This run uses the ASAP7 PDK with modified .lib files. The gates' delay, capacitance and power values were changed, so the results differ from those of the original ASAP7. The other PDK files (.lef, .gds, wire RC) are unchanged.

### src/rtl/vdp_super_pkg.sv
// Shared types for the super-res VRAM write path: entry layout, FSM states, lane helper.
// No logic or latency of its own.
// No flow control of its own.
package vdp_super_pkg;

    localparam int VRAM_WORD_AW = 17;
    localparam int BYTE_AW      = 19;

    typedef struct packed {
        logic [BYTE_AW-1:0] addr;
        logic [7:0]         data;
    } wr_entry_t;

    typedef enum logic [1:0] {
        IDLE,
        WAIT,
        REQ
    } writer_state_t;

    function automatic logic [3:0] lane_mask(input logic [1:0] lane);
        return 4'b0001 << lane;
    endfunction

endpackage

### src/rtl/vdp_super_wr_fifo.sv
// Generic FIFO of wr_entry_t exposing the head and the next three entries for lookahead.
// Push visible to the reader one cycle later; peek outputs are combinational.
// Push is ignored when full unless a pop happens in the same cycle; pop_n entries retire at once.
module vdp_super_wr_fifo
    import vdp_super_pkg::*;
#(
    parameter int DEPTH = 4,
    localparam int AW = $clog2(DEPTH),
    localparam int CW = AW + 1
) (
    input  logic          clk,
    input  logic          reset_n,
    input  logic          clr,
    input  logic          push,
    input  wr_entry_t     push_dat,
    input  logic          pop,
    input  logic [2:0]    pop_n,
    output logic          full,
    output logic          empty,
    output logic [CW-1:0] count,
    output wr_entry_t     peek [4]
);

    wr_entry_t       mem [DEPTH];
    logic [AW-1:0]   wr_idx;
    logic [AW-1:0]   rd_idx;
    logic            do_push;

    assign full    = (count == CW'(DEPTH));
    assign empty   = (count == '0);
    assign do_push = push && (!full || pop);

    always_ff @(posedge clk) begin
        if (do_push) begin
            mem[wr_idx] <= push_dat;
        end
    end

    always_ff @(posedge clk or negedge reset_n) begin
        if (!reset_n) begin
            wr_idx <= '0;
            rd_idx <= '0;
            count  <= '0;
        end else if (clr) begin
            wr_idx <= '0;
            rd_idx <= '0;
            count  <= '0;
        end else begin
            if (do_push) begin
                wr_idx <= wr_idx + AW'(1);
            end
            if (pop) begin
                rd_idx <= rd_idx + AW'(pop_n);
            end
            count <= count + CW'(do_push) - (pop ? CW'(pop_n) : CW'(0));
        end
    end

    // Lookahead slots past the valid count hold stale data; consumers gate on count.
    always_comb begin
        for (int i = 0; i < 4; i++) begin
            peek[i] = mem[rd_idx + AW'(i)];
        end
    end

endmodule

### src/rtl/vdp_super_res_writer.sv
// CPU byte writer into super-res VRAM; masked 32-bit requests issued only while display fetch is idle (VDP_SUPER_WRITE_COALESCE_EN merges same-word bytes).
// Latency: byte accepted in cycle 0 raises vram_wr_req in cycle 2 when the bus is free.
// Backpressure: data_ready drops while the FIFO is full; the request is held until vram_wr_ack, withdrawn if drawing starts.
module vdp_super_res_writer
    import vdp_super_pkg::*;
#(
    parameter int FIFO_DEPTH = 4
) (
    input  logic                    clk,
    input  logic                    reset_n,
    input  logic                    vdp_super,
    input  logic                    super_res_drawing,
    input  logic                    addr_wr,
    input  logic [BYTE_AW-1:0]      addr_in,
    input  logic                    data_wr,
    input  logic [7:0]              data_in,
    output logic                    data_ready,
    output logic                    busy,
    output logic                    vram_wr_req,
    output logic [VRAM_WORD_AW-1:0] vram_wr_addr,
    output logic [31:0]             vram_wr_data,
    output logic [3:0]              vram_wr_mask,
    input  logic                    vram_wr_ack
);

    localparam int CW = $clog2(FIFO_DEPTH) + 1;

    writer_state_t          state;
    writer_state_t          state_nxt;
    logic [BYTE_AW-1:0]     wr_ptr;
    logic [BYTE_AW-1:0]     ptr_base;
    logic                   accept;
    wr_entry_t              push_ent;
    logic                   fifo_full;
    logic                   fifo_empty;
    logic [CW-1:0]          fifo_count;
    wr_entry_t              peek [4];
    logic                   pop;
    logic [2:0]             req_n;
    logic                   form_load;
    logic [2:0]             form_off;
    logic [VRAM_WORD_AW-1:0] f_addr;
    logic [31:0]            f_data;
    logic [3:0]             f_mask;
    logic [2:0]             f_n;

    assign ptr_base   = addr_wr ? addr_in : wr_ptr;
    assign accept     = vdp_super && data_wr && data_ready;
    assign push_ent   = '{addr: ptr_base, data: data_in};
    assign data_ready = !fifo_full;
    assign vram_wr_req = (state == REQ);
    assign busy       = !fifo_empty || (state == REQ);

    vdp_super_wr_fifo #(
        .DEPTH(FIFO_DEPTH)
    ) u_fifo (
        .clk      (clk),
        .reset_n  (reset_n),
        .clr      (!vdp_super),
        .push     (accept),
        .push_dat (push_ent),
        .pop      (pop),
        .pop_n    (req_n),
        .full     (fifo_full),
        .empty    (fifo_empty),
        .count    (fifo_count),
        .peek     (peek)
    );

    // Request formation from the entry at form_off (0, or the entry behind the one being popped).
    always_comb begin
        wr_entry_t h;
        h      = peek[form_off[1:0]];
        f_addr = h.addr[BYTE_AW-1:2];
        f_mask = lane_mask(h.addr[1:0]);
        f_data = {4{h.data}};
        f_n    = 3'd1;
`ifdef VDP_SUPER_WRITE_COALESCE_EN
        begin
            logic       stop;
            int         idx;
            logic [1:0] ln;
            stop = 1'b0;
            for (int k = 1; k < 4; k++) begin
                idx = int'(form_off) + k;
                ln  = peek[2'(idx)].addr[1:0];
                if (!stop && idx <= 3 && idx < int'(fifo_count) &&
                    peek[2'(idx)].addr[BYTE_AW-1:2] == f_addr && !f_mask[ln]) begin
                    f_mask             = f_mask | lane_mask(ln);
                    f_data[8*ln +: 8]  = peek[2'(idx)].data;
                    f_n                = f_n + 3'd1;
                end else begin
                    stop = 1'b1;
                end
            end
        end
`endif
    end

    always_comb begin
        state_nxt = state;
        form_load = 1'b0;
        form_off  = 3'd0;
        pop       = 1'b0;
        case (state)
            IDLE: begin
                if (!fifo_empty) begin
                    if (!super_res_drawing) begin
                        state_nxt = REQ;
                        form_load = 1'b1;
                    end else begin
                        state_nxt = WAIT;
                    end
                end
            end
            WAIT: begin
                if (!super_res_drawing) begin
                    state_nxt = REQ;
                    form_load = 1'b1;
                end
            end
            REQ: begin
                if (vram_wr_ack) begin
                    pop = 1'b1;
                    // Chain only when the next head sits inside the lookahead window.
                    if (int'(fifo_count) > int'(req_n) && !super_res_drawing && req_n != 3'd4) begin
                        state_nxt = REQ;
                        form_load = 1'b1;
                        form_off  = req_n;
                    end else begin
                        state_nxt = IDLE;
                    end
                end else if (super_res_drawing) begin
                    state_nxt = WAIT;
                end
            end
            default: state_nxt = IDLE;
        endcase
        if (!vdp_super) begin
            state_nxt = IDLE;
            form_load = 1'b0;
            pop       = 1'b0;
        end
    end

    always_ff @(posedge clk or negedge reset_n) begin
        if (!reset_n) begin
            state        <= IDLE;
            wr_ptr       <= '0;
            vram_wr_addr <= '0;
            vram_wr_data <= '0;
            vram_wr_mask <= '0;
            req_n        <= 3'd1;
        end else if (!vdp_super) begin
            state        <= IDLE;
            wr_ptr       <= '0;
            vram_wr_addr <= '0;
            vram_wr_data <= '0;
            vram_wr_mask <= '0;
            req_n        <= 3'd1;
        end else begin
            state <= state_nxt;
            if (accept) begin
                wr_ptr <= ptr_base + BYTE_AW'(1);
            end else if (addr_wr) begin
                wr_ptr <= addr_in;
            end
            if (form_load) begin
                vram_wr_addr <= f_addr;
                vram_wr_data <= f_data;
                vram_wr_mask <= f_mask;
                req_n        <= f_n;
            end
        end
    end

endmodule

### config.mk
export PLATFORM = asap7
export DESIGN_NAME = vdp_super_res_writer
export DESIGN_NICKNAME = d
export VERILOG_FILES = /design/src/rtl/vdp_super_pkg.sv /design/src/rtl/vdp_super_wr_fifo.sv /design/src/rtl/vdp_super_res_writer.sv
export SDC_FILE = /design/constraint.sdc
export NUM_CORES = 1
export LEC_CHECK = 0
export ABC_CLOCK_PERIOD_IN_PS = 350
export BC_NLDM_LIB_FILES = /design/modified/asap7sc7p5t_AO_RVT_FF_nldm_211120.lib /design/modified/asap7sc7p5t_INVBUF_RVT_FF_nldm_220122.lib /design/modified/asap7sc7p5t_OA_RVT_FF_nldm_211120.lib /design/modified/asap7sc7p5t_SIMPLE_RVT_FF_nldm_211120.lib /design/modified/asap7sc7p5t_SEQ_RVT_FF_nldm_220123.lib
export BUFFER_PORTS_ARGS = -buffer_cell BUFx2_ASAP7_75t_R
export CELL_PAD_IN_SITES_DETAIL_PLACEMENT = 0
export CELL_PAD_IN_SITES_GLOBAL_PLACEMENT = 1
export CORE_ASPECT_RATIO = 1.4
export CORE_MARGIN = 1
export CORE_UTILIZATION = 43
export CORNER = BC
export CTS_CLUSTER_DIAMETER = 50
export DETAILED_ROUTE_END_ITERATION = 6
export GPL_ROUTABILITY_DRIVEN = 0
export PLACE_DENSITY = 0.81
export SLEW_MARGIN = 25
export SYNTH_ARGS = -nofsm -noshare
export SYNTH_HDL_FRONTEND = slang
export SYNTH_SLANG_ARGS = --single-unit
### constraint.sdc
# times in ps, capacitances in fF
create_clock -name clk -period 350 [get_ports clk]
set_input_delay 52.5 -clock clk [delete_from_list [all_inputs] [get_ports clk]]
set_output_delay 52.5 -clock clk [all_outputs]
set_load 5 [all_outputs]
### asap7_excerpts/config.mk
# Some lines of asap7/config.mk
# A value set with ?= is a default, which the design's own settings replace.
export DONT_USE_CELLS          = *x1p*_ASAP7* *xp*_ASAP7*
export DONT_USE_CELLS          += SDF* ICG*
export IO_PLACER_H             ?= M4
export IO_PLACER_V             ?= M5
export PLACE_DENSITY ?= 0.60
export MIN_ROUTING_LAYER       ?= M2
export MIN_CLK_ROUTING_LAYER   ?= M4
export MAX_ROUTING_LAYER       ?= M7
### asap7_excerpts/tech.lef
# Some lines of asap7/lef/asap7_tech_1x_201209.lef
LAYER M1
  TYPE ROUTING ;
  DIRECTION VERTICAL ;
  PITCH 0.036 ;
  WIDTH 0.018 ;
END M1
LAYER M2
  TYPE ROUTING ;
  DIRECTION HORIZONTAL ;
  WIDTH 0.018 ;
  PITCH 0.045 0.036 ;
END M2
LAYER M3
  TYPE ROUTING ;
  DIRECTION VERTICAL ;
  PITCH 0.036 ;
  WIDTH 0.018 ;
END M3
LAYER M4
  TYPE ROUTING ;
  DIRECTION HORIZONTAL ;
  PITCH 0.048 ;
  WIDTH 0.024 ;
END M4
LAYER M5
  TYPE ROUTING ;
  DIRECTION VERTICAL ;
  PITCH 0.048 ;
  WIDTH 0.024 ;
END M5
LAYER M6
  TYPE ROUTING ;
  DIRECTION HORIZONTAL ;
  PITCH 0.064 ;
  WIDTH 0.032 ;
END M6
LAYER M7
  TYPE ROUTING ;
  DIRECTION VERTICAL ;
  PITCH 0.064 ;
  WIDTH 0.032 ;
  TYPE ROUTING ;
  DIRECTION VERTICAL ;
END M7
# Some lines of asap7/lef/asap7sc7p5t_28_R_1x_220121a.lef
SITE asap7sc7p5t
  CLASS CORE ;
  SIZE 0.054 BY 0.270 ;
END asap7sc7p5t
### asap7_excerpts/setRC.tcl
# Some lines of asap7/setRC.tcl
# Resistance in kohm and capacitance in fF, per um of wire. Final timing uses extracted values instead.
set_layer_rc -layer M2 -resistance 4.62311E-02 -capacitance 1.84542E-01
set_layer_rc -layer M3 -resistance 3.63251E-02 -capacitance 1.53955E-01
set_layer_rc -layer M4 -resistance 2.03083E-02 -capacitance 1.89434E-01
set_layer_rc -layer M5 -resistance 1.93005E-02 -capacitance 1.71593E-01
set_layer_rc -layer M6 -resistance 1.18619E-02 -capacitance 1.76146E-01
set_layer_rc -layer M7 -resistance 1.25311E-02 -capacitance 1.47030E-01
set_wire_rc -signal -resistance 3.23151E-02 -capacitance 1.73323E-01
set_wire_rc -clock -resistance 5.13971E-02 -capacitance 1.44549E-01
### asap7_excerpts/modified/cells.lib
/* modified .lib: these are not the original PDK's values */
/* An excerpt, not the whole library; the values are the modified ones that the flow read. Cells:
   for some kinds of gate, the type with the most total area after synthesis of the first run. Some
   cells of the worst setup path after synthesis of the first run are included. Some of that path's
   arcs have their delay table, with only the index points near the path's slews and loads. Of an
   arc's conditions, only those that set its delay on the path are kept. The other tables are
   samples, cut to their first index points. All files have the units and conditions of the first.
   Other cells, attributes and tables are omitted. */
/* /design/modified/asap7sc7p5t_AO_RVT_FF_nldm_211120.lib (modified) */
library (asap7sc7p5t_AO_RVT_FF_nldm_211120) {
  delay_model : table_lookup;
  capacitive_load_unit (1,ff);
  leakage_power_unit : "1pW";
  time_unit : "1ps";
  voltage_unit : "1V";
  input_threshold_pct_fall : 50;
  input_threshold_pct_rise : 50;
  nom_voltage : 0.77;
  output_threshold_pct_fall : 50;
  output_threshold_pct_rise : 50;
  slew_lower_threshold_pct_fall : 10;
  slew_lower_threshold_pct_rise : 10;
  slew_upper_threshold_pct_fall : 90;
  slew_upper_threshold_pct_rise : 90;
  lu_table_template (delay_template_7x7_x1) {
    variable_1 : input_net_transition;
    variable_2 : total_output_net_capacitance;
  }
  power_lut_template (power_template_7x7_x1) {
    variable_1 : input_transition_time;
    variable_2 : total_output_net_capacitance;
  }
  cell (AO21x1_ASAP7_75t_R) {
    area : 0.08748;
    leakage_power () {
      value : 36.0866;
    }
    pin (Y) {
      direction : output;
      function : "(A1 * A2) + (B)";
      timing () {
        related_pin : "A1";
        timing_sense : positive_unate;
        timing_type : combinational;
        cell_rise (delay_template_7x7_x1) {
          index_1 ("5, 10");
          index_2 ("0.72, 1.44, 2.88");
          values ( \
            "9.22912, 10.9317, 13.9813", \
            "9.88627, 11.5916, 14.6372" \
          );
        }
      }
      internal_power () {
        related_pin : "B";
        when : "(!A1 * !A2)";
        rise_power (power_template_7x7_x1) {
          index_1 ("5, 10, 20");
          index_2 ("0.72, 1.44, 2.88");
          values ( \
            "0.16816, 0.176071, 0.182932", \
            "0.160086, 0.166595, 0.173696", \
            "0.155358, 0.161259, 0.168758" \
          );
        }
      }
    }
    pin (A1) {
      direction : input;
      capacitance : 0.644808;
    }
    pin (A2) {
      direction : input;
      capacitance : 0.65954;
    }
    pin (B) {
      direction : input;
      capacitance : 0.659842;
    }
  }
}
/* /design/modified/asap7sc7p5t_INVBUF_RVT_FF_nldm_220122.lib (modified) */
library (asap7sc7p5t_INVBUF_RVT_FF_nldm_211120) {
  lu_table_template (delay_template_7x7_x1) {
    variable_1 : input_net_transition;
    variable_2 : total_output_net_capacitance;
  }
  cell (BUFx2_ASAP7_75t_R) {
    area : 0.0729;
    leakage_power () {
      value : 38.2706;
    }
    pin (Y) {
      direction : output;
      function : "A";
      timing () {
        related_pin : "A";
        timing_sense : positive_unate;
        timing_type : combinational;
        cell_rise (delay_template_7x7_x1) {
          index_1 ("5, 10");
          index_2 ("2.88, 5.76");
          values ( \
            "10.905, 13.8578", \
            "12.011, 14.9656" \
          );
        }
      }
    }
    pin (A) {
      direction : input;
      capacitance : 0.490486;
    }
  }
  cell (INVx1_ASAP7_75t_R) {
    area : 0.04374;
    leakage_power () {
      value : 24.136;
    }
    pin (Y) {
      direction : output;
      function : "!A";
      timing () {
        related_pin : "A";
        timing_sense : negative_unate;
        timing_type : combinational;
        cell_rise (delay_template_7x7_x1) {
          index_1 ("10, 20, 40");
          index_2 ("2.88, 5.76, 11.52");
          values ( \
            "9.8188, 15.7465, 27.5102", \
            "12.538, 18.4688, 30.1951", \
            "16.7237, 23.8747, 35.7869" \
          );
        }
      }
    }
    pin (A) {
      direction : input;
      capacitance : 0.663205;
    }
  }
}
/* /design/modified/asap7sc7p5t_OA_RVT_FF_nldm_211120.lib (modified) */
library (asap7sc7p5t_OA_RVT_FF_nldm_211120) {
  lu_table_template (delay_template_7x7_x1) {
    variable_1 : input_net_transition;
    variable_2 : total_output_net_capacitance;
  }
  power_lut_template (power_template_7x7_x1) {
    variable_1 : input_transition_time;
    variable_2 : total_output_net_capacitance;
  }
  cell (OA211x2_ASAP7_75t_R) {
    area : 0.11664;
    leakage_power () {
      value : 40.6519;
    }
    pin (Y) {
      direction : output;
      function : "(A1 * B * C) + (A2 * B * C)";
      internal_power () {
        related_pin : "C";
        when : "(!A1 * A2 * B)";
        rise_power (power_template_7x7_x1) {
          index_1 ("5, 10");
          index_2 ("1.44, 2.88, 5.76");
          values ( \
            "0.328945, 0.337544, 0.350779", \
            "0.325894, 0.334202, 0.347552" \
          );
        }
      }
    }
    pin (A1) {
      direction : input;
      capacitance : 0.427521;
    }
    pin (A2) {
      direction : input;
      capacitance : 0.450631;
    }
    pin (B) {
      direction : input;
      capacitance : 0.345243;
    }
    pin (C) {
      direction : input;
      capacitance : 0.353336;
    }
  }
  cell (OAI21x1_ASAP7_75t_R) {
    area : 0.11664;
    pin (Y) {
      direction : output;
      function : "(!A1 * !A2) + (!B)";
      timing () {
        related_pin : "A1";
        timing_sense : negative_unate;
        timing_type : combinational;
        cell_fall (delay_template_7x7_x1) {
          index_1 ("5, 10, 20");
          index_2 ("0.72, 1.44");
          values ( \
            "3.39846, 4.30432", \
            "3.84085, 4.83995", \
            "4.46316, 5.5986" \
          );
        }
      }
    }
    pin (A1) {
      direction : input;
      capacitance : 0.978976;
    }
    pin (A2) {
      direction : input;
      capacitance : 0.852347;
    }
    pin (B) {
      direction : input;
      capacitance : 1.08932;
    }
  }
}
/* /design/modified/asap7sc7p5t_SIMPLE_RVT_FF_nldm_211120.lib (modified) */
library (asap7sc7p5t_SIMPLE_RVT_FF_nldm_250407) {
  lu_table_template (delay_template_7x7) {
    variable_1 : input_net_transition;
    variable_2 : total_output_net_capacitance;
  }
  cell (AND2x2_ASAP7_75t_R) {
    area : 0.08748;
    cell_leakage_power : 60.3171;
    leakage_power () {
      value : 60.3171;
    }
    pin (Y) {
      direction : output;
      function : "(A * B)";
      timing () {
        related_pin : "B";
        timing_sense : positive_unate;
        timing_type : combinational;
        cell_rise (delay_template_7x7) {
          index_1 ("5, 10");
          index_2 ("1.44, 2.88, 5.76");
          values ( \
            "10.7689, 12.6274, 15.8228", \
            "11.8455, 13.6958, 16.9012" \
          );
        }
      }
    }
    pin (A) {
      direction : input;
      capacitance : 0.492008;
    }
    pin (B) {
      direction : input;
      capacitance : 0.502;
    }
  }
  cell (FAx1_ASAP7_75t_R) {
    area : 0.20412;
    cell_leakage_power : 101.801;
    leakage_power () {
      value : 101.801;
    }
    pin (CON) {
      direction : output;
      function : "(!A * !B) + (!A * !CI) + (!B * !CI)";
      timing () {
        related_pin : "CI";
        timing_sense : negative_unate;
        timing_type : combinational;
        when : "(!A * B)";
        cell_rise (delay_template_7x7) {
          index_1 ("5, 10");
          index_2 ("0.72, 1.44");
          values ( \
            "10.2408, 13.1913", \
            "11.3242, 14.2937" \
          );
        }
      }
    }
    pin (SN) {
      direction : output;
      function : "(A * B * !CI) + (A * !B * CI) + (!A * B * CI) + (!A * !B * !CI)";
    }
    pin (A) {
      direction : input;
      capacitance : 1.51203;
    }
    pin (B) {
      direction : input;
      capacitance : 1.65907;
    }
    pin (CI) {
      direction : input;
      capacitance : 1.22195;
    }
  }
  cell (NAND2x1_ASAP7_75t_R) {
    area : 0.08748;
    cell_leakage_power : 26.2882;
    leakage_power () {
      value : 26.2882;
    }
    pin (Y) {
      direction : output;
      function : "(!A) + (!B)";
      timing () {
        related_pin : "A";
        timing_sense : negative_unate;
        timing_type : combinational;
        cell_rise (delay_template_7x7) {
          index_1 ("5, 10");
          index_2 ("0.72, 1.44, 2.88");
          values ( \
            "7.36719, 9.26934, 12.9668", \
            "8.92428, 10.8378, 14.5605" \
          );
        }
      }
    }
    pin (A) {
      direction : input;
      capacitance : 0.938713;
    }
    pin (B) {
      direction : input;
      capacitance : 0.940078;
    }
  }
  cell (NOR2x1_ASAP7_75t_R) {
    area : 0.08748;
    cell_leakage_power : 16.973;
    leakage_power () {
      value : 16.973;
    }
    pin (Y) {
      direction : output;
      function : "(!A * !B)";
      timing () {
        related_pin : "A";
        timing_sense : negative_unate;
        timing_type : combinational;
        cell_rise (delay_template_7x7) {
          index_1 ("5, 10, 20");
          index_2 ("0.72, 1.44");
          values ( \
            "5.69748, 7.28375", \
            "6.72087, 8.35777", \
            "8.03932, 9.99096" \
          );
        }
      }
    }
    pin (A) {
      direction : input;
      capacitance : 0.958707;
    }
    pin (B) {
      direction : input;
      capacitance : 0.971687;
    }
  }
  cell (OR3x1_ASAP7_75t_R) {
    area : 0.08748;
    cell_leakage_power : 43.684;
    leakage_power () {
      value : 43.684;
    }
    pin (Y) {
      direction : output;
      function : "(A) + (B) + (C)";
      timing () {
        related_pin : "A";
        timing_sense : positive_unate;
        timing_type : combinational;
        cell_rise (delay_template_7x7) {
          index_1 ("5, 10, 20");
          index_2 ("0.72, 1.44, 2.88");
          values ( \
            "7.98842, 9.65288, 12.7726", \
            "9.11376, 10.7803, 13.9061", \
            "10.6509, 12.3414, 15.51" \
          );
        }
      }
    }
    pin (A) {
      direction : input;
      capacitance : 0.542567;
    }
    pin (B) {
      direction : input;
      capacitance : 0.508945;
    }
    pin (C) {
      direction : input;
      capacitance : 0.536402;
    }
  }
  cell (TIEHIx1_ASAP7_75t_R) {
    area : 0.04374;
    cell_leakage_power : 0.536205;
    leakage_power () {
      value : 0.536205;
    }
    pin (H) {
      direction : output;
      function : "1";
    }
  }
  cell (XNOR2x2_ASAP7_75t_R) {
    area : 0.16038;
    cell_leakage_power : 58.6587;
    leakage_power () {
      value : 58.6587;
    }
    pin (Y) {
      direction : output;
      function : "(A * B) + (!A * !B)";
      timing () {
        related_pin : "A";
        timing_sense : negative_unate;
        timing_type : combinational;
        when : "!B";
        cell_fall (delay_template_7x7) {
          index_1 ("20, 40");
          index_2 ("1.44, 2.88");
          values ( \
            "28.5157, 31.1068", \
            "31.7893, 34.3808" \
          );
        }
      }
    }
    pin (A) {
      direction : input;
      capacitance : 0.909082;
    }
    pin (B) {
      direction : input;
      capacitance : 0.852046;
    }
  }
}
/* /design/modified/asap7sc7p5t_SEQ_RVT_FF_nldm_220123.lib (modified) */
library (asap7sc7p5t_SEQ_RVT_FF_nldm_220123) {
  lu_table_template (delay_template_7x7) {
    variable_1 : input_net_transition;
    variable_2 : total_output_net_capacitance;
  }
  power_lut_template (passive_power_template_7x1) {
    variable_1 : input_transition_time;
  }
  cell (DFFASRHQNx1_ASAP7_75t_R) {
    area : 0.37908;
    pin (QN) {
      direction : output;
      function : "IQN";
      timing () {
        related_pin : "CLK";
        timing_sense : non_unate;
        timing_type : rising_edge;
        cell_fall (delay_template_7x7) {
          index_1 ("5, 10");
          index_2 ("1.44, 2.88");
          values ( \
            "36.3966, 42.0809", \
            "37.7801, 43.465" \
          );
        }
      }
    }
    pin (CLK) {
      direction : input;
      capacitance : 0.548436;
    }
    pin (D) {
      direction : input;
      capacitance : 0.679538;
    }
    pin (RESETN) {
      direction : input;
      capacitance : 0.875171;
    }
    pin (SETN) {
      direction : input;
      capacitance : 1.26926;
    }
    ff (IQN,IQNN) {
      clear : "!SETN";
      clocked_on : "CLK";
      next_state : "!D";
      preset : "!RESETN";
    }
  }
  cell (DFFHQNx1_ASAP7_75t_R) {
    area : 0.2916;
    leakage_power () {
      value : 88.9118;
    }
    pin (QN) {
      direction : output;
      function : "IQN";
    }
    pin (CLK) {
      direction : input;
      capacitance : 0.568991;
      internal_power () {
        when : "(!D * !QN)";
        fall_power (passive_power_template_7x1) {
          index_1 ("5, 10");
          values ( \
            "0.70804, 0.702325" \
          );
        }
      }
    }
    pin (D) {
      direction : input;
      capacitance : 0.677272;
    }
    ff (IQN,IQNN) {
      clocked_on : "CLK";
      next_state : "!D";
    }
  }
}
(results with the modified .lib)
The excerpt's cells in the synthesized netlist of the first run --
Cells by type:
- DFFHQNx1 | count 108, total area 31.493 sq um
- DFFASRHQNx1 | count 57, total area 21.608 sq um
- AO21x1 | count 144, total area 12.597 sq um
- OA211x2 | count 108, total area 12.597 sq um
- NAND2x1 | count 136, total area 11.897 sq um
- BUFx2 | count 95, total area 6.926 sq um
- NOR2x1 | count 69, total area 6.036 sq um
- AND2x2 | count 67, total area 5.861 sq um
- INVx1 | count 99, total area 4.330 sq um
- OR3x1 | count 39, total area 3.412 sq um
- XNOR2x2 | count 9, total area 1.443 sq um
- OAI21x1 | count 8, total area 0.933 sq um
- FAx1 | count 1, total area 0.204 sq um
- TIEHIx1 | count 1, total area 0.044 sq um
- types not in the excerpt (26) | count 162, total area 18.779 sq um
- total | count 1103, total area 138.160 sq um

Slew, load and delay along the worst setup path after synthesis of the first run --
OpenSTA, ideal clock, no wires.
Launch: path type register to register, clock arrival at the launching flip-flop 0.0 ps
Arc by arc:
- DFFASRHQNx1 | timing arc CLK -> QN, edge in and out rise -> fall, input transition 0.0 ps, load 2.15 fF, arc delay 37.8 ps
- INVx1 | timing arc A -> Y, edge in and out fall -> rise, input transition 20.6 ps, load 3.04 fF, arc delay 13.0 ps
- AND3x1 | timing arc B -> Y, edge in and out rise -> rise, input transition 17.4 ps, load 0.49 fF, arc delay 13.5 ps
- BUFx2 | timing arc A -> Y, edge in and out rise -> rise, input transition 6.0 ps, load 5.09 fF, arc delay 13.4 ps
- AND3x1 | timing arc C -> Y, edge in and out rise -> rise, input transition 13.0 ps, load 2.64 fF, arc delay 18.1 ps
- OAI21x1 | timing arc A1 -> Y, edge in and out rise -> fall, input transition 15.2 ps, load 1.22 fF, arc delay 4.9 ps
- FAx1 | timing arc CI -> CON, edge in and out fall -> rise, input transition 6.7 ps, load 0.90 fF, arc delay 11.4 ps
- XNOR2x2 | timing arc A -> Y, edge in and out rise -> fall, input transition 20.3 ps, load 0.77 fF, arc delay 27.4 ps
- XNOR2x2 | timing arc B -> Y, edge in and out fall -> rise, input transition 7.0 ps, load 0.50 fF, arc delay 19.6 ps
- AND2x2 | timing arc B -> Y, edge in and out rise -> rise, input transition 6.3 ps, load 0.68 fF, arc delay 10.1 ps
At the end point: arrival 169.1 ps, required time 337.0 ps, setup slack 167.9 ps

(results with the modified .lib)
==> results.py, run 1 <==
metrics = {
    "run_status": {
        "outcome": "finished clean",
    },
    "drt": {
        "dr.pass1.iters": 4,
        "drc_errors": 0,
        "wirelength_um": 2850,
        "viasPerCell": 7.15,
        "wl_m3_um": 1420,
        "ant_nets": 0,
        "post_drt_wl_per_cell_um": 2.13,
        "dr_total_vias": 9566,
        "wl_m2_um": 1170,
        "drtIter0Drc": 180,
        "wl_m4_um": 218,
    },
    "grt": {
        "grtUsagem2_pct": 20.8,
        "use_m4_pct": 2.07,
        "grtUsagem3_pct": 18.0,
        "grt_max_degree": 171,
        "overflow": 0,
        "grt_pass1_vias": 8610,
        "grt_first_pass_wirelength_um": 4450,
        "busiest_layer": "M2",
        "grt_use_total_pct": 8.79,
    },
    "sta": {
        "hold_slack_ps": 19.2,
        "rsz0062_at_grt": "no",
        "setup_viol": 0,
        "clock_skew_ps": 3.51,
        "finalCritPeriodShare_pct": 72.7,
        "layout_min_cycle_time_ps": 255,
        "relSlewSlack_pct": 4.74,
        "worst_slack_ps": 95.4,
        "maxSlewViolCount": 0,
        "finalHoldViolCount": 0,
        "tns_ps": 0,
        "tightest_slew_ps": 305,
        "max_freq_mhz": 3930,
    },
    "power_and_ir_drop": {
        "peakVddDrop_uv": 5920,
        "pwr_density_cell_mw_per_mm2": 22900,
        "power_leakage_nw": 42.8,
    },
    "critical_path": {
        "r2r_slack_ps": 95,
        "timing.reg2reg.worst_path_depth": 6,
        "startpoint_type": "flop",
        "worstSetupPathType": "reg2reg",
        "cp-end-kind": "flop",
        "cpMostUsedCell": "OA211x2",
        "cp_cell_sequence": "BUFx6f, NAND2x1, OA211x2, OR3x1, OA211x2, AO22x1",
        "required_ps": 379,
        "cp_num_buf_inv": 1,
        "r2r_end": "vram_wr_addr[10]",
        "critPathArrivalTime_ps": 284,
        "crit_family": "simple AND/OR/NAND/NOR gates",
        "slowest_delay_ps": 40,
        "cp_slowest_cell": "NAND2x1",
        "crit_fanout": 170,
        "reg2reg_from": "u_fifo.rd_idx[0]",
    },
    "synth": {
        "yosysSeqAreaShare_pct": 38.4,
        "synth-xor-area-share_pct": 1.92,
        "synth_warnings": 1,
        "synth_cell_types": 40,
        "syn_avg_cell_area_um2": 0.125,
        "synthSimpleGateAreaFrac_pct": 23.1,
        "synthAdderAreaFrac_pct": 0.148,
        "synth_area_um2": 138,
        "synth_cells": 1103,
        "yosys_register_bits": 165,
        "synth_ff_type": "DFFHQNx1",
        "synth_compound_area_share_pct": 26.8,
        "synth_comb_area_leader": "compound AO/OA/AOI/OAI gates",
        "synthArstFlopShare_pct": 34.5,
    },
    "min_path": {
        "hold_start": "data_in[6]",
        "worstHoldPathCells": 2,
        "holdCritPathClass": "in2reg",
        "hold_end": "u_fifo.mem[3][6]",
    },
    "die": {
        "dieArea_um2": 398,
        "die_w_um": 17.1,
        "start_util_pct": 43.4,
        "placementRows": 78,
        "die_y_um": 23.2,
        "fp.coreArea_um2": 318,
        "io_pins": 90,
    },
    "placement": {
        "placed_cell_area_um2": 144,
        "dp_hpwl_um": 1830,
        "io_buffer_count": 89,
        "place_ws_ps": 113,
    },
    "finish": {
        "insertedDiodeCount": 0,
        "drive_gt1_share_pct": 33.3,
        "nets": 1203,
        "postLayoutCellArea_um2": 150,
        "fillers": 1682,
        "area_delta_synth_final_pct": 8.59,
    },
    "clock_network": {
        "holdBufCountCts": 0,
        "clock-sinks": 165,
        "insertion_delay_ps": 44,
        "cts_root_buffer": "BUFx4",
        "cts_tree": "done",
        "post_cts_resized": 0,
        "clk_pin_slew_ps": 9,
        "numCtsBuffers": 17,
        "cts_setup_buffers": 0,
        "htreeDepth": 4,
        "cts.path.max_buffers": 2,
    },
    "flow_run": {
        "drv_cap": 0,
    },
}
[cell families (layout without fill, tap and decap cells)]
family	count (synthesis)	in the layout
xor+xnor	16	16
flops	165	165
buf+inv	213	235
compound gates	351	351
other cells	1	57
simple gates	356	356
fa+ha+maj	1	1
[Yosys cell counts (7+ instances only)]
cell         count  area share [%]
BUFx2           95             5.0
OR3x1           39             2.5
AND3x1          20             1.3
AOI21x1         10            0.84
AO22x1          13             1.2
NAND2x1        136             8.6
BUFx3           12            0.76
AND4x1           7            0.52
XNOR2x2          9             1.0
INVx1           99             3.1
OAI21x1          8            0.68
AND2x2          67             4.2
NOR2x1          69             4.4
DFFASRHQNx1     57              16
DFFHQNx1       108              23
AO21x1         144             9.1
OA21x2          49             3.6
AO22x2          13             1.4
OA211x2        108             9.1
[metal layers]
layer | vias to the layer above | part of all wire [%]
M3 | 481 | 50
M7 | - | 0
M1 | 3762 | -
M4 | 33 | 7.6
M6 | 0 | 0
M5 | 0 | 1.5
M2 | 5290 | 41
[power breakdown]
part	switching [mW]	internal [mW]
Combinational	0.682	0.826
Sequential	0.174	1.10
Clock	0.300	0.360
[worst max-delay path by stage]
stage	start	depth (start not counted)	slack [ps]	endpoint
2_1_floorplan	state[1]	9	168	u_fifo.count[2]
3_3_place_gp	addr_wr	7	113	wr_ptr[15]
3_5_place_dp	addr_wr	7	113	wr_ptr[17]
4_1_cts	u_fifo.count[1]	7	124	vram_wr_addr[5]
5_1_grt	u_fifo.count[1]	7	116	vram_wr_data[25]
6_report	u_fifo.rd_idx[0]	6	95	vram_wr_addr[10]
[state kept, by name, indices dropped and copies added (netlist names)]
| name | flops |
|---|---|
| u_fifo.count | 3 |
| u_fifo.rd_idx | 2 |
| vram_wr_data | 8 |
| wr_ptr | 19 |
| u_fifo.mem | 108 |
| vram_wr_addr | 17 |
| vram_wr_mask | 4 |
| u_fifo.wr_idx | 2 |
| state | 2 |
[stage by stage]
stage,total power [mW],util [%],instances
floorplan,2.63,-,1159
global placement,2.78,45.3,1305
detailed placement,2.79,45.3,1305
CTS,3.45,47.1,1337
global route,3.55,47.1,1337
finish,3.44,47.1,1337
[area by class of cell]
type                            instances  area [µm²]  area share, %
Multi-Input combinational cell        724        71.9           47.9
Sequential cell                       165        53.1           35.4
Timing Repair Buffer                  102        7.68           5.12
Clock buffer                           24        5.16           3.44
Tap cell                              156        4.55           3.03
Inverter                              101        4.46           2.97
Tie cell                               57        2.49           1.66
Clock inverter                          8       0.729          0.486
[layout by cell type (no fill, tap or decap), types with 9 or more instances in the layout]
cell         count
BUFx2           90
AO21x1         144
DFFASRHQNx1     57
OR3x1           39
BUFx10          16
OA211x2        108
AOI21x1         10
OA21x2          49
DFFHQNx1       108
INVx1           99
AND2x2          67
TIEHIx1         57
NAND2x1        136
BUFx3           12
NOR2x1          69
AND3x1          20
XNOR2x2          9
AO22x2          13
AO22x1          13
Power figures use the tool's default switching activity.
==> run 2, diff against run 1 <==
--- a/config.mk
+++ b/config.mk
@@ -5,7 +5,7 @@
 export SDC_FILE = /design/constraint.sdc
 export NUM_CORES = 1
 export LEC_CHECK = 0
-export ABC_CLOCK_PERIOD_IN_PS = 350
+export ABC_CLOCK_PERIOD_IN_PS = 220
 export BC_NLDM_LIB_FILES = /design/modified/asap7sc7p5t_AO_RVT_FF_nldm_211120.lib /design/modified/asap7sc7p5t_INVBUF_RVT_FF_nldm_220122.lib /design/modified/asap7sc7p5t_OA_RVT_FF_nldm_211120.lib /design/modified/asap7sc7p5t_SIMPLE_RVT_FF_nldm_211120.lib /design/modified/asap7sc7p5t_SEQ_RVT_FF_nldm_220123.lib
 export BUFFER_PORTS_ARGS = -buffer_cell BUFx2_ASAP7_75t_R
 export CELL_PAD_IN_SITES_DETAIL_PLACEMENT = 0
@@ -17,7 +17,7 @@
 export CTS_CLUSTER_DIAMETER = 50
 export DETAILED_ROUTE_END_ITERATION = 6
 export GPL_ROUTABILITY_DRIVEN = 0
-export PLACE_DENSITY = 0.81
+export PLACE_DENSITY = 0.84
 export SLEW_MARGIN = 25
 export SYNTH_ARGS = -nofsm -noshare
 export SYNTH_HDL_FRONTEND = slang
==> constraint.sdc (replaced) <==
# times in ps, capacitances in fF
create_clock -name clk -period 220 [get_ports clk]
set_input_delay 33 -clock clk [delete_from_list [all_inputs] [get_ports clk]]
set_output_delay 33 -clock clk [all_outputs]
set_load 5 [all_outputs]
(results with the modified .lib)
==> run 2 against run 1 <==
  * Routed wire length increased by 0.98%
  * Clock power rose by 58%
  * Design area rose by 2.0%
  * Worst hold slack got worse by 18 ps
  * Via count up 1.8%
  * Sequential power is 59% higher
  * Clock skew grew 1.2 ps
  * Cell count is 2.0% higher
  * Global-route usage about the same
  * Setup slack worse by 67 ps
  * Largest power group unchanged
==> results.py, run 2 (synthesis gave the netlist of run 1 again) <==
metrics = {
    "die": {
        "die_w_um": 17.1,
        "start_util_pct": 43.4,
        "dieArea_um2": 398,
        "die_y_um": 23.2,
        "placementRows": 78,
        "io_pins": 90,
        "fp.coreArea_um2": 318,
    },
    "power_and_ir_drop": {
        "pwr_density_cell_mw_per_mm2": 35700,
        "finalPower_mw": 5.47,
        "power_leakage_nw": 44.1,
        "peakVddDrop_uv": 9960,
    },
    "grt": {
        "grtUsagem3_pct": 18.5,
        "busiest_layer": "M2",
        "overflow": 0,
        "grt_first_pass_wirelength_um": 4460,
        "grtUsagem2_pct": 20.1,
        "use_m4_pct": 1.83,
        "grt_max_degree": 59,
        "grt_pass1_vias": 8729,
        "grt_use_total_pct": 8.78,
    },
    "sta": {
        "relSlewSlack_pct": 71.7,
        "maxSlewViolCount": 0,
        "finalCritPeriodShare_pct": 87.0,
        "layout_min_cycle_time_ps": 191,
        "tightest_slew_ps": 90.7,
        "setup_viol": 0,
        "clock_skew_ps": 4.70,
        "finalHoldViolCount": 0,
        "tns_ps": 0,
        "rsz0062_at_grt": "no",
        "hold_slack_ps": 1.57,
        "max_freq_mhz": 5220,
    },
    "critical_path": {
        "r2r_end": "u_fifo.count[2]",
        "critPathArrivalTime_ps": 220,
        "cp_slowest_cell": "DFFASRHQNx1",
        "r2r_slack_ps": 29,
        "timing.reg2reg.worst_path_depth": 8,
        "cp_num_buf_inv": 1,
        "crit_family": "simple AND/OR/NAND/NOR gates",
        "cp_cell_sequence": "INVx1, AND3x1, AND3x1, OAI21x1, FAx1, XNOR2x2, XNOR2x2, AND2x2",
        "worstSetupPathType": "reg2reg",
        "crit_fanout": 7,
        "slowest_delay_ps": 42,
        "required_ps": 249,
        "reg2reg_from": "state[1]",
        "cp-end-kind": "flop",
        "startpoint_type": "flop",
    },
    "clock_network": {
        "htreeDepth": 4,
        "holdBufCountCts": 10,
        "clk_pin_slew_ps": 9,
        "cts_root_buffer": "BUFx4",
        "cts_tree": "done",
        "numCtsBuffers": 17,
        "post_cts_resized": 0,
        "insertion_delay_ps": 44,
        "cts.path.max_buffers": 2,
        "clock-sinks": 165,
        "cts_setup_buffers": 0,
    },
    "placement": {
        "dp_hpwl_um": 1920,
        "placed_cell_area_um2": 146,
        "io_buffer_count": 89,
    },
    "finish": {
        "final_common_cell": "AO21x1",
        "fillers": 1661,
        "largest_reg_flops": 108,
        "insertedDiodeCount": 0,
        "area_delta_synth_final_pct": 10.7,
        "reg_top3": "u_fifo.mem x108, wr_ptr x19, vram_wr_addr x17",
        "mostFrequentLayoutCells": "AO21x1 (144), NAND2x1 (136), OA211x2 (108), DFFHQNx1 (108), INVx1 (100)",
        "nets": 1230,
        "ff_latch_area_um2": 53.1,
        "top_register": "u_fifo.mem",
        "postLayoutCellArea_um2": 153,
        "drive_gt1_share_pct": 34.7,
        "multi_input_area_um2": 71.9,
    },
    "drt": {
        "post_drt_wl_per_cell_um": 2.11,
        "drc_errors": 0,
        "wirelength_um": 2880,
        "dr_total_vias": 9740,
        "ant_nets": 0,
        "dr.pass1.iters": 4,
        "viasPerCell": 7.14,
        "drtIter0Drc": 196,
    },
    "flow_run": {
        "drv_cap": 0,
    },
    "min_path": {
        "holdCritPathClass": "in2async",
    },
    "run_status": {
        "outcome": "finished clean",
    },
}
[run 2: changes by cell type in the layout (fill, tap and decap cells not counted), moves of 2 or more]
cell    before  now
INVx3        2    4
INVx2        1    3
BUFx2       90   99
BUFx6f       3    9
INVx4        5    0
BUFx3       12   21
[run 2: stage by stage]
step | util (%) | setup WS [ps] | std cells
final | 48.0 | 28.6 | 1364
after CTS | 48.0 | 28.9 | 1364
after global routing | 48.0 | 24.8 | 1364
after global placement | 45.9 | 34.5 | 1322
after floorplan | - | 37.9 | 1159
after detailed placement | 45.9 | 33.4 | 1322
[run 2: power breakdown]
group	internal [mW]	switching (mW)	total, mW	leakage [nW]
Combinational	1.31	1.09	2.41	28.3
Clock	0.555	0.485	1.04	2.59
Sequential	1.75	0.276	2.02	13.2
Total	3.62	1.85	5.47	44.1
[run 2: worst max path at each step]
stage                     startpoint         endpoint  cells after the start  slack (ps)
after floorplan             state[1]  u_fifo.count[2]                      9          38
after global placement      state[1]  u_fifo.count[2]                      8          35
after detailed placement    state[1]  u_fifo.count[2]                      8          33
after CTS                   state[1]  u_fifo.count[2]                      8          29
after global routing        state[1]  u_fifo.count[2]                      8          25
final                       state[1]  u_fifo.count[2]                      8          29
[run 2: layout make-up]
cell class	count	share of cell area [%]
well taps	156	2.97
tie cells	57	1.63
clock buffers	21	3.14
repair buffers	129	6.78
inverters	101	2.92
clock inverters	11	0.905
multi-input cells	724	47.0
flip-flops and latches	165	34.7
[run 2: metal layers]
| metal | wire length [µm] | vias to the layer above |
|---|---|---|
| M5 | 58 | 0 |
| M3 | 1450 | 454 |
| M1 | - | 3814 |
| M2 | 1140 | 5426 |
| M4 | 223 | 46 |
| M6 | 0 | 0 |
| M7 | 0 | - |
==> run 3, diff against run 2 <==
==> constraint.sdc (replaced) <==
# times in ps, capacitances in fF
create_clock -name clk -period 220 [get_ports clk]
set_input_delay 11 -clock clk [delete_from_list [all_inputs] [get_ports clk]]
set_output_delay 11 -clock clk [all_outputs]
set_load 5 [all_outputs]
(results with the modified .lib)
==> run 3 against run 2 <==
  * Clock skew shrank 0.85 ps
  * Critical path depth is the same
  * Highest routed layer unchanged
  * Core utilization grew 1.4 points
  * Via count grew 2.5%
  * Design area grew 3.0%
  * Total power shrank 1.4%
  * Worst hold slack gained 0.48 ps
  * Count of clock-buffer cells in the layout shrank 2
  * First-iteration DRC count is the same
  * Fmax grew 0.22%
==> results.py, run 3 (synthesis gave the netlist of run 1 again) <==
metrics = {
    "power_and_ir_drop": {
        "peakVddDrop_uv": 9510,
        "internal-power_mw": 3.52,
        "power_leakage_nw": 45.2,
        "pwr_density_cell_mw_per_mm2": 34200,
        "pwr-share-clk_pct": 17.2,
        "seqPwrFrac_pct": 37.5,
        "switching_share_pct": 34.8,
        "pwr-share-comb_pct": 45.3,
        "power.switching_mw": 1.88,
    },
    "critical_path": {
        "crit_family": "simple AND/OR/NAND/NOR gates",
        "crit_start": "state[1]",
        "r2r_slack_ps": 29,
        "cp-end-kind": "flop",
        "slowest_delay_ps": 42,
        "cp_num_buf_inv": 1,
        "crit_fanout": 7,
        "reg2reg_from": "state[1]",
        "cp_slowest_cell": "DFFASRHQNx1",
        "r2r_end": "u_fifo.count[2]",
        "timing.reg2reg.worst_path_depth": 8,
        "critPathArrivalTime_ps": 222,
        "startpoint_type": "flop",
        "cp_cell_sequence": "INVx1, AND3x1, AND3x1, OAI21x1, FAx1, XNOR2x2, XNOR2x2, AND2x2",
        "worstSetupPathType": "reg2reg",
        "required_ps": 251,
    },
    "clock_network": {
        "insertion_delay_ps": 43,
        "htreeDepth": 4,
        "numCtsBuffers": 17,
        "cts.path.max_buffers": 2,
        "cts_root_buffer": "BUFx4",
        "cts_setup_buffers": 0,
        "clock-sinks": 165,
        "cts_tree": "done",
        "clk_pin_slew_ps": 13,
    },
    "grt": {
        "overflow": 0,
        "use_m4_pct": 2.09,
        "grtUsagem2_pct": 19.8,
        "grt_first_pass_wirelength_um": 4500,
        "grt_max_degree": 67,
        "grt_use_total_pct": 8.79,
        "grt_pass1_vias": 8991,
        "busiest_layer": "M2",
        "grtUsagem3_pct": 18.9,
    },
    "drt": {
        "dr_total_vias": 9979,
        "wirelength_um": 2880,
        "drtIter0Drc": 196,
        "ant_nets": 0,
        "drc_errors": 0,
        "wl_m3_um": 1500,
        "wl_m2_um": 1110,
        "viasPerCell": 6.95,
        "wl_m4_um": 220,
        "dr.pass1.iters": 3,
        "post_drt_wl_per_cell_um": 2.00,
    },
    "run_status": {
        "outcome": "finished clean",
    },
    "finish": {
        "insertedDiodeCount": 0,
        "fillers": 1659,
        "final_cell_count_no_fill": 1435,
        "mostFrequentLayoutCells": "BUFx2 (169), AO21x1 (144), NAND2x1 (136), OA211x2 (108), DFFHQNx1 (108)",
        "area_delta_synth_final_pct": 14.1,
        "drive_gt1_share_pct": 38.4,
        "nets": 1301,
        "top_register": "u_fifo.mem",
        "multi_input_area_um2": 71.9,
        "ff_latch_area_um2": 53.1,
        "largest_reg_flops": 108,
        "postLayoutCellArea_um2": 158,
        "final_common_cell": "BUFx2",
        "reg_top3": "u_fifo.mem x108, wr_ptr x19, vram_wr_addr x17",
    },
    "sta": {
        "maxSlewViolCount": 0,
        "tightest_slew_ps": 91.0,
        "finalHoldViolCount": 0,
        "setup_viol": 0,
        "tns_ps": 0,
        "relSlewSlack_pct": 71.6,
        "max_freq_mhz": 5230,
        "hold_slack_ps": 2.04,
        "layout_min_cycle_time_ps": 191,
        "finalCritPeriodShare_pct": 86.8,
        "worst_slack_ps": 29.0,
        "rsz0062_at_grt": "no",
        "clock_skew_ps": 3.86,
    },
    "die": {
        "start_util_pct": 43.4,
        "dieArea_um2": 398,
        "die_w_um": 17.1,
        "fp.coreArea_um2": 318,
        "placementRows": 78,
        "die_y_um": 23.2,
        "io_pins": 90,
    },
    "placement": {
        "dp_hpwl_um": 1940,
        "dp.cells": 1323,
        "place_ws_ps": 32.1,
        "placed_cell_area_um2": 146,
        "io_buffer_count": 89,
    },
    "min_path": {
        "holdCritPathClass": "in2reg",
        "hold_start": "addr_in[17]",
        "worstHoldPathCells": 6,
        "hold_end": "wr_ptr[17]",
    },
    "flow_run": {
        "drv_cap": 0,
    },
}
run 3: how the worst max path moves through the flow:
stage	end	slack, ps	depth (start not counted)
finish	u_fifo.count[2]	29	8
global route	u_fifo.count[2]	25	8
detailed placement	u_fifo.count[2]	32	8
CTS	u_fifo.count[2]	31	8
global placement	u_fifo.count[2]	34	8
floorplan	u_fifo.count[2]	38	9
run 3: power groups by stage:
stage | logic [mW] | registers (mW) | clock network (mW)
3_3_place_gp | 2.39 | 2.05 | 0
5_1_grt | 2.55 | 2.05 | 0.968
4_1_cts | 2.45 | 2.03 | 0.935
2_1_floorplan | 2.17 | 2.02 | 0
6_report | 2.44 | 2.02 | 0.930
3_5_place_dp | 2.41 | 2.05 | 0
run 3: repair_timing:
item | 4_1_cts | 5_1_grt
hold buffers | 79 | 1
endpoints found under the hold margin | 142 | 1
gates resized for setup | 0 | 0
setup endpoints to repair | 0 | 0
run 3: metal layers:
| layer | up-vias | part of all wire [%] |
|---|---|---|
| M3 | 471 | 52 |
| M2 | 5514 | 39 |
| M6 | 0 | 0 |
| M4 | 38 | 7.6 |
| M7 | - | 0 |
| M1 | 3956 | - |
| M5 | 0 | 1.6 |
run 3: area by class of cell:
class / instances / area share [%]
clock buffer: 19 / 2.28
clock inverter: 13 / 1.34
inverter: 101 / 2.83
multi-input combinational: 724 / 45.6
sequential: 165 / 33.7
tap: 156 / 2.89
tie: 57 / 1.58
timing repair buffer: 200 / 9.80
run 3: worst reg2reg max path, stage delays in order, from the launching register on:
cell and delay (ps):
DFFASRHQNx1 42, INVx1 15, AND3x1 26, AND3x1 21, OAI21x1 5, FAx1 12
XNOR2x2 28, XNOR2x2 20, AND2x2 10
run 3: through the flow:
step                util [%]  power [mW]
finish                  49.5        5.39
global route            49.5        5.57
CTS                     49.5        5.41
detailed placement      45.9        4.46
global placement        45.9        4.44
floorplan                  -        4.19
